### src/rtl/cisr_channel_mult_if.sv
// Handshake bundle for one CISR multiply channel: matrix FIFO pop side,
// vector RAM read port and mult FIFO push side.
interface cisr_channel_mult_if #(
    parameter int value_size     = 16,
    parameter int col_id_size    = 8,
    parameter int vec_value_size = 16,
    parameter int mult_size      = 32
);
    logic [value_size+col_id_size-1:0] in_fifo_data;
    logic                              in_fifo_empty;
    logic                              in_fifo_read;
    logic                              vec_rd_en;
    logic [col_id_size-1:0]            vec_addr;
    logic [vec_value_size-1:0]         vec_data;
    logic                              out_fifo_full;
    logic                              out_fifo_write;
    logic [mult_size-1:0]              out_fifo_data;

    modport master (
        input  in_fifo_data,
        input  in_fifo_empty,
        output in_fifo_read,
        output vec_rd_en,
        output vec_addr,
        input  vec_data,
        input  out_fifo_full,
        output out_fifo_write,
        output out_fifo_data
    );

    modport slave (
        output in_fifo_data,
        output in_fifo_empty,
        input  in_fifo_read,
        input  vec_rd_en,
        input  vec_addr,
        output vec_data,
        output out_fifo_full,
        input  out_fifo_write,
        input  out_fifo_data
    );
endinterface

### src/rtl/cisr_channel_mult.sv
// CISR per-channel multiply stage: pop {value,col_id}, read vector RAM,
// multiply, buffer, push in order. Define CISR_MULT_SIGNED_EN for signed math.
module cisr_channel_mult #(
    parameter int value_size     = 16,
    parameter int col_id_size    = 8,
    parameter int vec_value_size = 16,
    parameter int mult_size      = 32,
    parameter int out_depth      = 4
) (
    input  logic                clk,
    input  logic                rst,
    cisr_channel_mult_if.master bus,
    output logic                idle
);
    localparam int PW    = value_size + vec_value_size;
    localparam int PTR_W = (out_depth > 1) ? $clog2(out_depth) : 1;
    localparam int CNT_W = $clog2(out_depth + 1);
    localparam int OCC_W = CNT_W + 2;

    logic [value_size-1:0]  w_value;
    logic [col_id_size-1:0] w_col;
    logic [OCC_W-1:0]       w_occ;
    logic                   w_credit_ok;
    logic                   w_pop;
    logic                   w_push;
    logic                   w_drain;
    logic [mult_size-1:0]   w_prod;

    logic                   r_s1_valid;
    logic [value_size-1:0]  r_s1_value;
    logic                   r_s2_valid;
    logic [mult_size-1:0]   r_s2_prod;

    logic [mult_size-1:0]   r_buf [out_depth];
    logic [PTR_W-1:0]       r_wr_ptr;
    logic [PTR_W-1:0]       r_rd_ptr;
    logic [CNT_W-1:0]       r_count;

    function automatic logic [PTR_W-1:0] f_inc(input logic [PTR_W-1:0] p);
        return (p == PTR_W'(out_depth - 1)) ? '0 : p + PTR_W'(1);
    endfunction

    assign w_value = bus.in_fifo_data[value_size+col_id_size-1 -: value_size];
    assign w_col   = bus.in_fifo_data[col_id_size-1:0];

    // Credit counts every entry already committed to reach the buffer.
    assign w_occ = OCC_W'(r_count) + OCC_W'(r_s1_valid)
                 + OCC_W'(r_s2_valid);
    assign w_credit_ok = w_occ < OCC_W'(out_depth);
    assign w_pop       = ~rst & ~bus.in_fifo_empty & w_credit_ok;

    assign bus.in_fifo_read = w_pop;
    assign bus.vec_rd_en    = w_pop;
    assign bus.vec_addr     = rst ? '0 : w_col;

`ifdef CISR_MULT_SIGNED_EN
    logic signed [PW-1:0] w_prod_full;
    assign w_prod_full = $signed(PW'($signed(r_s1_value)))
                       * $signed(PW'($signed(bus.vec_data)));
    assign w_prod = mult_size'(w_prod_full);
`else
    logic [PW-1:0] w_prod_full;
    assign w_prod_full = PW'(r_s1_value) * PW'(bus.vec_data);
    assign w_prod = mult_size'(w_prod_full);
`endif

    always_ff @(posedge clk) begin
        if (rst) begin
            r_s1_valid <= 1'b0;
            r_s1_value <= '0;
            r_s2_valid <= 1'b0;
            r_s2_prod  <= '0;
        end else begin
            r_s1_valid <= w_pop;
            r_s1_value <= w_value;
            r_s2_valid <= r_s1_valid;
            r_s2_prod  <= w_prod;
        end
    end

    assign w_push  = r_s2_valid;
    assign w_drain = ~rst & (r_count != '0) & ~bus.out_fifo_full;

    always_ff @(posedge clk) begin
        if (rst) begin
            r_wr_ptr <= '0;
            r_rd_ptr <= '0;
            r_count  <= '0;
            for (int i = 0; i < out_depth; i++) begin
                r_buf[i] <= '0;
            end
        end else begin
            if (w_push) begin
                r_buf[r_wr_ptr] <= r_s2_prod;
                r_wr_ptr        <= f_inc(r_wr_ptr);
            end
            if (w_drain) begin
                r_rd_ptr <= f_inc(r_rd_ptr);
            end
            unique case ({w_push, w_drain})
                2'b10:   r_count <= r_count + CNT_W'(1);
                2'b01:   r_count <= r_count - CNT_W'(1);
                default: r_count <= r_count;
            endcase
        end
    end

    assign bus.out_fifo_write = w_drain;
    assign bus.out_fifo_data  = r_buf[r_rd_ptr];

    assign idle = ~r_s1_valid & ~r_s2_valid & (r_count == '0);
endmodule

### src/flat_wrapper.sv
// flat-port wrapper written by rule: the top's interface ports become plain ports
module cisr_channel_mult_flat 
#(
    parameter int value_size     = 16,
    parameter int col_id_size    = 8,
    parameter int vec_value_size = 16,
    parameter int mult_size      = 32,
    parameter int out_depth      = 4
)
  (clk, rst, idle, bus_in_fifo_data, bus_in_fifo_empty, bus_in_fifo_read, bus_vec_rd_en, bus_vec_addr, bus_vec_data, bus_out_fifo_full, bus_out_fifo_write, bus_out_fifo_data);
  cisr_channel_mult_if #(.value_size(value_size), .col_id_size(col_id_size), .vec_value_size(vec_value_size), .mult_size(mult_size)) bus_i ();
  input  logic clk;
  input  logic rst;
  output logic idle;
  input wire logic [$bits(bus_i.in_fifo_data)-1:0] bus_in_fifo_data;
  input wire logic [$bits(bus_i.in_fifo_empty)-1:0] bus_in_fifo_empty;
  output wire logic [$bits(bus_i.in_fifo_read)-1:0] bus_in_fifo_read;
  output wire logic [$bits(bus_i.vec_rd_en)-1:0] bus_vec_rd_en;
  output wire logic [$bits(bus_i.vec_addr)-1:0] bus_vec_addr;
  input wire logic [$bits(bus_i.vec_data)-1:0] bus_vec_data;
  input wire logic [$bits(bus_i.out_fifo_full)-1:0] bus_out_fifo_full;
  output wire logic [$bits(bus_i.out_fifo_write)-1:0] bus_out_fifo_write;
  output wire logic [$bits(bus_i.out_fifo_data)-1:0] bus_out_fifo_data;
  assign bus_i.in_fifo_data = bus_in_fifo_data;
  assign bus_i.in_fifo_empty = bus_in_fifo_empty;
  assign bus_in_fifo_read = bus_i.in_fifo_read;
  assign bus_vec_rd_en = bus_i.vec_rd_en;
  assign bus_vec_addr = bus_i.vec_addr;
  assign bus_i.vec_data = bus_vec_data;
  assign bus_i.out_fifo_full = bus_out_fifo_full;
  assign bus_out_fifo_write = bus_i.out_fifo_write;
  assign bus_out_fifo_data = bus_i.out_fifo_data;
  cisr_channel_mult #(.value_size(value_size), .col_id_size(col_id_size), .vec_value_size(vec_value_size), .mult_size(mult_size), .out_depth(out_depth)) u_core (.clk(clk), .rst(rst), .bus(bus_i), .idle(idle));
endmodule
### config.mk
export PLATFORM = asap7
export DESIGN_NAME = cisr_channel_mult_flat
export DESIGN_NICKNAME = d
export VERILOG_FILES = /design/src/rtl/cisr_channel_mult_if.sv /design/src/rtl/cisr_channel_mult.sv /design/src/flat_wrapper.sv
export SDC_FILE = /design/constraint.sdc
export NUM_CORES = 1
export LEC_CHECK = 0
export CORE_MARGIN = 2.5
export CORE_UTILIZATION = 38
export CORNER = BC
export DETAILED_ROUTE_END_ITERATION = 7
export DONT_BUFFER_PORTS = 1
export PLACE_DENSITY = 0.68
export SLEW_MARGIN = 20
export SYNTH_ARGS = -nofsm -noshare
export SYNTH_HDL_FRONTEND = slang
export SYNTH_SLANG_ARGS = --single-unit
export TNS_END_PERCENT = 10
### constraint.sdc
# times in ps, capacitances in fF
create_clock -name clk -period 530 [get_ports clk]
set_input_delay 26.5 -clock clk [delete_from_list [all_inputs] [get_ports clk]]
set_output_delay 26.5 -clock clk [all_outputs]
set_load 2 [all_outputs]
==> flow_summary.ini, run 1 <==
[yosys]
ys_warn_count = 1
synth_top_area_share_pct = 23.2
synth.area.top_cells = DFFHQNx1 (23%), FAx1 (16%), AND2x2 (11%), INVx1 (7.2%), XNOR2x2 (5.5%)
avgSynthCellArea_sq_um = 0.118
seq_area_frac_synth_pct = 23.2
netlist_area_sq_um = 235
synth_top_area_cell = DFFHQNx1
ys_async_sr_fraction_pct = 0
syn_nets = 2220
synthFlopType = DFFHQNx1
synth.distinct_cells = 36
synth.most_common_cell = INVx1
syn_inst = 1990
synth-seq-cells = 187
synth_commonest_cells = INVx1 (386), AND2x2 (289), DFFHQNx1 (187)

[floorplanning]
die_y_um = 29.9
chipWidth_um = 29.9
row_count = 91
pin_count = 88
core_area_sq_um = 610
die_area_sq_um = 893
start_util_pct = 38.5

[layout]
fin_util_pct = 44.0
fillers = 2834
multi_input_area_sq_um = 156
nNetsFinal = 2470
drive_gt1_share_pct = 42.3
seq_area_sq_um = 54.6
syn_to_final_growth_pct = 14.2
antenna_cells = 0

[clock_tree]
clk_pin_slew_worst_paths_ps = 15
cts.path.max_buffers = 2
clock_latency_ps = 62
cts_tree = built
numCtsBuffers = 17
cts_root_buf = BUFx8
h-tree-depth = 4
cts.sinks = 187

[power_and_ir_drop]
cellInternalPower_mw = 2.17
seq_power_share_pct = 19.9
pwr-share-clk_pct = 16.9
irDropWorstVdd_uv = 9720
combPwrFrac_pct = 63.2
power_density_nw_per_um2 = 12700
power.switching_mw = 1.24
p_leak_nw = 201
swShare_pct = 36.3

[timing]
setup_viol = 14
whs_ps = 3.71
setup_slack_ps = -40.1
fin_crit_sh_pct = 108
worstMarginPinSlew_ps = 242
maxSlewViolCount = 0
hold_violations = 0
relSlewSlack_pct = 24.3
timing.clock.skew_ps = 7.06
rsz0062_at_grt = true
max_freq_ghz = 1.75
period_needed_ps = 570

[grt]
grt_pass1_wl_mm = 7.94
grt_overflow = 0
grt_max_degree = 77
grt_use_total_pct = 6.69
grt_pass1_vias = 16000

[setup_path]
reg2regPathDepth = 23
worstPathRequired_ps = 581
cp_max_fo = 5
crit_path_end_kind = flop
crit_path_frequent_cell = FAx1
worstPathArrival_ps = 621
crit_family = adder cells
worstPathCellList = INVx2, AND2x2, FAx1, INVx1, FAx1, INVx1, FAx1, INVx1, FAx1, INVx1, FAx1, INVx1, FAx1, BUFx3, XOR2x2, NAND2x1, OA21x2, AO31x2, OA21x2, OA22x2, OA22x2, XOR2x2, AND2x2
crit_path_top_delay_cell = FAx1
crit_cells = 23
cpPeakStageDelay_ps = 61
critPathBufInv = 7
worstSetupPathType = flop to flop
critPathLaunchType = flop

[place]
port_buffers = 0
dpl_worst_slack_ps = -59.6
dp_hpwl_mm = 3.62
place.gp.congestion = 0.565

[detailed_routing]
firstDrtPassIters = 7
vias = 16400
drc_errors = 0
postRouteAntennaNets = 0
drt_iter0_drc = 483
routed_wl_mm = 4.87
routedWlPerCell_um = 2.00
post_drt_via_cell_ratio = 6.72

[run_status]
failed_checks = negative setup slack
status = complete, but fails checks

[min_path]
hold_path.class = input pin to flop
min_path_cells = 4

[job]
cap_violations = 0
## power by group through the flow
stage / logic (mW) / registers, mW / clock network [mW]
floorplan: 1.63 / 0.685 / 0
global placement: 2.10 / 0.692 / 0
detailed placement: 2.11 / 0.694 / 0
CTS: 2.16 / 0.677 / 0.583
global route: 2.25 / 0.680 / 0.599
finish: 2.16 / 0.678 / 0.577
## cell type report
| cell class | instances | area share [%] |
|---|---|---|
| Timing Repair Buffer | 346 | 10.6 |
| Sequential cell | 187 | 20.3 |
| Inverter | 389 | 6.43 |
| Clock buffer | 22 | 2.25 |
| Clock inverter | 10 | 0.516 |
| Multi-Input combinational cell | 1299 | 57.9 |
| Tap cell | 182 | 1.98 |
## per-layer routing
layer	share of wire, %	wire length (um)	GRT usage, %
M7	0	0	0
M6	0	0	0
M5	2.7	131	1.45
M4	9.9	480	1.96
M3	51	2500	14.2
M2	36	1760	14.7
## repair_timing
action                                  CTS  global route
endpoints found under the setup margin   17            19
gates resized for setup                   4             1
setup buffers                             9             1
gates cloned                              0             0
hold endpoints to repair                107             2
pin swaps                                33            16
hold buffers                            160             2
## logic make-up after synthesis
| family | count (synthesis) | synth area share, % |
|---|---|---|
| xor+xnor | 132 | 9.00 |
| buf+inv | 504 | 10.8 |
| fa+ha+maj | 224 | 18.3 |
| flops | 187 | 23.2 |
| compound gates | 301 | 14.6 |
| simple gates | 642 | 24.2 |
## sequential cells by signal, indices dropped and copies added (netlist names), named ones only
register,flops
u_core.r_buf,128
u_core.r_count,3
u_core.r_rd_ptr,2
u_core.r_s1_valid,1
u_core.r_s1_value,16
u_core.r_s2_prod,32
u_core.r_s2_valid,1
u_core.r_wr_ptr,2
## metrics by stage
stage / setup TNS, ps / total power [mW] / instance area [sq um] / std cells
floorplan: -533 / 2.31 / 236 / 1990
global placement: -755 / 2.79 / 248 / 2231
detailed placement: -678 / 2.80 / 248 / 2231
CTS: -363 / 3.42 / 268 / 2432
global route: -674 / 3.53 / 269 / 2435
finish: -358 / 3.41 / 269 / 2435
## placed cells by master, fill, tap and decap left out, drive strengths merged, types with 3 or more instances in the layout
cell    count
AOI21       5
AND3       32
AND4        9
OR2        23
AND2      290
OAI22      32
MAJ        38
XOR2       51
FA        186
OA21       18
XNOR2      81
OA22        3
DFFHQN    187
NAND2      79
OA211      46
OAI21     108
NOR2       66
INV       397
OR3       124
BUF       368
AO21       76
OR4        15
## worst min-delay path, delay by kind of cell
kind,cells,cell delay [ps]
AND/OR/NAND/NOR,1,12
buffers and inverters,3,34
## worst paths after layout
check | start | to | slack [ps]
setup / recovery | u_core.r_s1_value[7] | u_core.r_s2_prod[27] | -40
hold / removal | bus_in_fifo_data[19] | u_core.r_s1_value[11] | 4
setup reg to reg | u_core.r_s1_value[7] | u_core.r_s2_prod[27] | -40
hold reg to reg | u_core.r_buf[3][24] | u_core.r_buf[3][24] | 36
Power figures use the tool's default switching activity.
==> run 2: changes to the inputs <==
--- a/constraint.sdc
+++ b/constraint.sdc
@@ -4,2 +4,2 @@
 set_output_delay 26.5 -clock clk [all_outputs]
-set_load 2 [all_outputs]
+set_load 0.5 [all_outputs]
==> run 2 against run 1 <==
Core utilization shrank 0.46 points; count of clock-buffer cells in the layout shrank 1; global-route usage shrank 0.14 points; flip-flop and latch count is the same; die area is the same; critical path depth shrank 1; clock skew grew 1.2 ps; sequential share of layout area grew 0.22 points; the run still ends with negative setup slack unresolved.
==> flow_summary.ini, run 2 (synthesis gave the netlist of run 1 again) <==
[detailed_routing]
drt_iter0_drc = 361
vias = 16000
firstDrtPassIters = 4
postRouteAntennaNets = 0
m2_length_mm = 1.72
wl_m3_mm = 2.41
drc_errors = 0
routed_wl_mm = 4.78
post_drt_via_cell_ratio = 6.77
wl_m4_um = 515
routedWlPerCell_um = 2.03

[clock_tree]
h-tree-depth = 4
cts_tree = built
cts.path.max_buffers = 2
numCtsBuffers = 17
clock_latency_ps = 65
cts.sinks = 187
cts_root_buf = BUFx8
clk_pin_slew_worst_paths_ps = 13

[place]
dp_hpwl_mm = 3.65
dpl_worst_slack_ps = -64.5
place.gp.congestion = 0.562
port_buffers = 0
placed_area_sq_um = 249

[floorplanning]
start_util_pct = 38.5
core_area_sq_um = 610
chipWidth_um = 29.9
row_count = 91
die_y_um = 29.9
pin_count = 88
die_area_sq_um = 893

[layout]
final_cell_mix = INVx1 (374), AND2x2 (287), FAx1 (186), DFFHQNx1 (186), BUFx3 (178)
syn_to_final_growth_pct = 13.0
drive_gt1_share_pct = 40.3
nNetsFinal = 2392
seq_area_sq_um = 54.6
reg_top3 = u_core.r_buf (128), u_core.r_s2_prod (32), u_core.r_s1_value (16)
multi_input_area_sq_um = 156
final_common_cell = INVx1
regMostFlops = u_core.r_buf
final_area_sq_um = 266
fillers = 2907
largest_reg_flops = 128
antenna_cells = 0

[timing]
setup_slack_ps = -43.8
setup_tns_ps = -412
fin_crit_sh_pct = 108
rsz0062_at_grt = true
max_freq_ghz = 1.74
setup_viol = 14
relSlewSlack_pct = 26.8
period_needed_ps = 574
timing.clock.skew_ps = 8.23
maxSlewViolCount = 0
hold_violations = 0
worstMarginPinSlew_ps = 234

[setup_path]
worstPathRequired_ps = 575
crit_path_end_kind = flop
cpPeakStageDelay_ps = 62
crit_path_top_delay_cell = FAx1
cp_max_fo = 5
critPathBufInv = 6
worstSetupPathType = flop to flop
worstPathCellList = INVx2, AND2x4, FAx1, INVx1, FAx1, INVx1, FAx1, INVx1, FAx1, INVx1, FAx1, INVx1, FAx1, OR3x1, AO221x1, OA211x2, OR3x1, OA211x2, OR4x1, AND3x1, XNOR2x2, NOR2x1
critPathLaunchType = flop
crit_path_frequent_cell = FAx1
r2r_setup_slack_ps = -44
crit_family = adder cells
worstPathArrival_ps = 619

[run_status]
failed_checks = negative setup slack
status = complete, but fails checks

[grt]
grt_pass1_wl_mm = 7.77
grt_max_degree = 103
grt_pass1_vias = 15600
grt_use_total_pct = 6.55
grt_overflow = 0

[min_path]
hold_path.class = input pin to flop

[power_and_ir_drop]
combPwrFrac_pct = 62.2
p_leak_nw = 197
cellInternalPower_mw = 2.26
irDropWorstVdd_uv = 10500
swShare_pct = 35.8
power.switching_mw = 1.26
seq_power_share_pct = 19.2
pwr-share-clk_pct = 18.6
power_density_nw_per_um2 = 13200

[job]
cap_violations = 0
-- run 2: cell types whose count changed in the layout (fill, tap and decap cells not counted), moves of 3 or more --
cell	before	now
BUFx24	0	3
BUFx2	164	75
INVx3	6	3
CKINVDCx5p33	2	5
BUFx3	174	178
INVx5	4	1
-- run 2: final timing paths --
kind / to / cells past startpoint / from
setup / recovery: u_core.r_s2_prod[28] / 22 / u_core.r_s1_value[6]
hold / removal: u_core.r_buf[0][3] / 3 / rst
setup reg to reg: u_core.r_s2_prod[28] / 22 / u_core.r_s1_value[6]
hold reg to reg: u_core.r_buf[3][19] / 1 / u_core.r_buf[3][19]
-- run 2: routing by layer --
layer / vias up / share of wire [%] / track usage (%)
M3: 814 / 50 / 13.8
M2: 8934 / 36 / 14.2
M5: 2 / 2.8 / 1.51
M1: 6102 / - / -
M7: - / 0 / 0
M6: 0 / 0 / 0
M4: 115 / 11 / 2.21
-- run 2: final cells by class --
cell class / count / share of cell area (%)
Inverter: 389 / 6.49
Clock inverter: 11 / 0.943
Clock buffer: 21 / 2.58
Timing Repair Buffer: 268 / 8.88
Sequential cell: 187 / 20.5
Multi-Input combinational cell: 1299 / 58.6
Tap cell: 182 / 2.00
-- run 2: metrics by stage --
| step | utilization (%) | power (mW) | hold WS [ps] | std cells |
|---|---|---|---|---|
| floorplan | - | 2.31 | 28.7 | 1990 |
| global placement | 40.7 | 2.79 | 29.0 | 2231 |
| detailed placement | 40.8 | 2.80 | 29.0 | 2233 |
| CTS | 43.5 | 3.51 | 0.651 | 2352 |
| global route | 43.6 | 3.64 | 2.47 | 2357 |
| finish | 43.6 | 3.52 | 4.59 | 2357 |
-- run 2: worst register-to-register path, stage delays in order (launching register included) --
cell and delay [ps]:
DFFHQNx1 38, INVx2 16, AND2x4 19, FAx1 37, INVx1 19, FAx1 32, INVx1 15, FAx1 31
INVx1 14, FAx1 30, INVx1 14, FAx1 29, INVx1 12, FAx1 62, OR3x1 29, AO221x1 20
OA211x2 26, OR3x1 20, OA211x2 29, OR4x1 24, AND3x1 13, XNOR2x2 19, NOR2x1 7
-- run 2: what timing repair did --
action / in CTS / in global routing
pin swaps: 37 / 33
setup endpoints to repair: 19 / 19
hold buffers: 76 / 0
setup buffers: 11 / 5
endpoints found under the hold margin: 125 / 0
-- run 2: power groups by stage --
stage	logic, mW	clock network, mW	registers [mW]
2_1_floorplan	1.62	0	0.685
3_3_place_gp	2.09	0	0.693
3_5_place_dp	2.11	0	0.693
4_1_cts	2.17	0.661	0.676
5_1_grt	2.28	0.677	0.679
6_report	2.19	0.653	0.676
==> run 3: changes to the inputs <==
Settings changed: REMOVE_ABC_BUFFERS set to 1.
==> run 3 against run 2 <==
The flow still finishes with violations (negative setup slack); flip-flop and latch count stayed put; clock skew increased by 8.8 ps; cell count increased by 1.4%; cell area is 0.50% higher; wire length decreased by 0.21%; die area did not move; fmax down 1.5%; largest cell class unchanged; power decreased by 2.2%; register-to-register slack worse by 8 ps; via count up 0.85%.
==> flow_summary.ini, run 3 (synthesis gave the netlist of run 1 again) <==
[layout]
drive_gt1_share_pct = 40.6
final_common_cell = INVx1
final_cell_mix = INVx1 (384), AND2x2 (289), FAx1 (186), DFFHQNx1 (186), BUFx3 (167)
nNetsFinal = 2426
syn_to_final_growth_pct = 13.6
antenna_cells = 0
largest_reg_flops = 128
reg_top3 = u_core.r_buf (128), u_core.r_s2_prod (32), u_core.r_s1_value (16)
regMostFlops = u_core.r_buf
stdcell_count = 2391

[grt]
grt_pass1_vias = 15900
grt_use_total_pct = 6.62
grt_pass1_wl_mm = 7.83
grt_max_degree = 98
grt_overflow = 0

[timing]
setup_tns_ps = -527
hold_violations = 0
setup_viol = 16
period_needed_ps = 582
timing.clock.skew_ps = 17.1
rsz0062_at_grt = true
relSlewSlack_pct = 33.3
whs_ps = 1.76
max_freq_ghz = 1.72
maxSlewViolCount = 0
worstMarginPinSlew_ps = 214
setup_slack_ps = -52.3
fin_crit_sh_pct = 110

[run_status]
status = complete, but fails checks
failed_checks = negative setup slack

[floorplanning]
chipWidth_um = 29.9
core_area_sq_um = 610
die_area_sq_um = 893
die_y_um = 29.9
row_count = 91
start_util_pct = 38.5
pin_count = 88

[clock_tree]
cts_tree = built
cts.sinks = 187
cts_root_buf = BUFx8
h-tree-depth = 4
numCtsBuffers = 17
cts.path.max_buffers = 2
clock_latency_ps = 71
clk_pin_slew_worst_paths_ps = 13

[setup_path]
crit_end = u_core.r_s2_prod[27]
critPathLaunchType = flop
worstSetupPathType = flop to flop
cp_max_fo = 5
worstPathRequired_ps = 578
startpoint = u_core.r_s1_value[11]
timing.rr.start = u_core.r_s1_value[11]
regToRegEndpoint = u_core.r_s2_prod[27]
reg2regPathDepth = 23
worstPathArrival_ps = 631
r2r_setup_slack_ps = -52
crit_path_end_kind = flop

[place]
port_buffers = 0
place.gp.congestion = 0.547
placedCellCount = 2233
dp_hpwl_mm = 3.55

[detailed_routing]
drt_iter0_drc = 408
firstDrtPassIters = 4
drc_errors = 0
vias = 16100
routed_wl_mm = 4.77
post_drt_via_cell_ratio = 6.73
postRouteAntennaNets = 0
routedWlPerCell_um = 1.99

[power_and_ir_drop]
p_leak_nw = 198
power_density_nw_per_um2 = 12900
irDropWorstVdd_uv = 7280

[job]
cap_violations = 0

[min_path]
hold_path.class = input pin to flop
==> run 3: changes by cell type in the layout (fill, tap and decap cells not counted), moves of 3 or more <==
cell,before,now
BUFx2,75,120
BUFx3,178,167
INVx1,374,384
INVx2,13,5
CKINVDCx5p33,5,2
NAND2x1,73,76
NAND2x2,6,3
==> run 3: what timing repair did <==
action,in CTS,in global routing
hold buffers,115,6
endpoints found under the setup margin,19,19
hold endpoints to repair,121,6
pin swaps,26,32
setup buffers,3,2
==> run 3: how the worst min path moves through the flow <==
stage / start / end / slack (ps) / cells after the start
final: rst / u_core.r_buf[1][30] / 2 / 3
after global routing: bus_in_fifo_data[11] / u_core.r_s1_value[3] / 0.5 / 5
after CTS: rst / u_core.r_buf[1][30] / 0.6 / 3
after detailed placement: bus_in_fifo_data[10] / u_core.r_s1_value[2] / 29 / 1
after global placement: bus_in_fifo_data[10] / u_core.r_s1_value[2] / 29 / 1
after floorplan: rst / u_core.r_s2_prod[2] / 21 / 1
==> run 3: worst max-delay path, stage by stage (launching register included) <==
cell,delay [ps]
DFFHQNx1,40
INVx2,13
BUFx6f,16
NAND2x2,7
FAx1,53
FAx1,39
INVx1,14
FAx1,31
INVx1,13
FAx1,33
INVx1,14
FAx1,18
INVx1,14
FAx1,61
BUFx3,25
XOR2x2,26
NAND2x1,7
OA21x2,17
AO31x2,17
OA21x2,19
OA22x2,22
OA22x2,20
XOR2x2,23
AND2x2,14
==> run 3: through the flow <==
step                power, mW  util, %  setup slack, ps  cell area (sq um)
CTS                      3.45     43.7            -62.2                266
finish                   3.44     43.8            -52.3                267
detailed placement       2.80     40.7            -71.9                248
global route             3.56     43.8            -83.9                267
global placement         2.79     40.7            -69.2                248
floorplan                2.28        -            -75.3                227
==> run 3: report_power, final <==
| part | leakage (nW) | switching [mW] | internal, mW |
|---|---|---|---|
| registers | 30.7 | 0.0644 | 0.611 |
| clock network | 7.64 | 0.265 | 0.367 |
| logic | 160 | 0.918 | 1.21 |
==> run 3: final cells by class <==
cell class              count  area [sq um]
flip-flops and latches    187          54.6
repair buffers            302          25.6
clock inverters            12          2.99
inverters                 389          17.1
clock buffers              20          6.21
multi-input cells        1299           155
fillers                  2854           343
well taps                 182          5.31
==> run 3: per-layer routing <==
metal	part of all wire (%)	wire (um)	track usage [%]
M6	0	0	0
M2	34	1620	13.5
M5	3.1	149	1.72
M3	53	2530	14.7
M7	0	0	0
M4	9.8	465	1.96
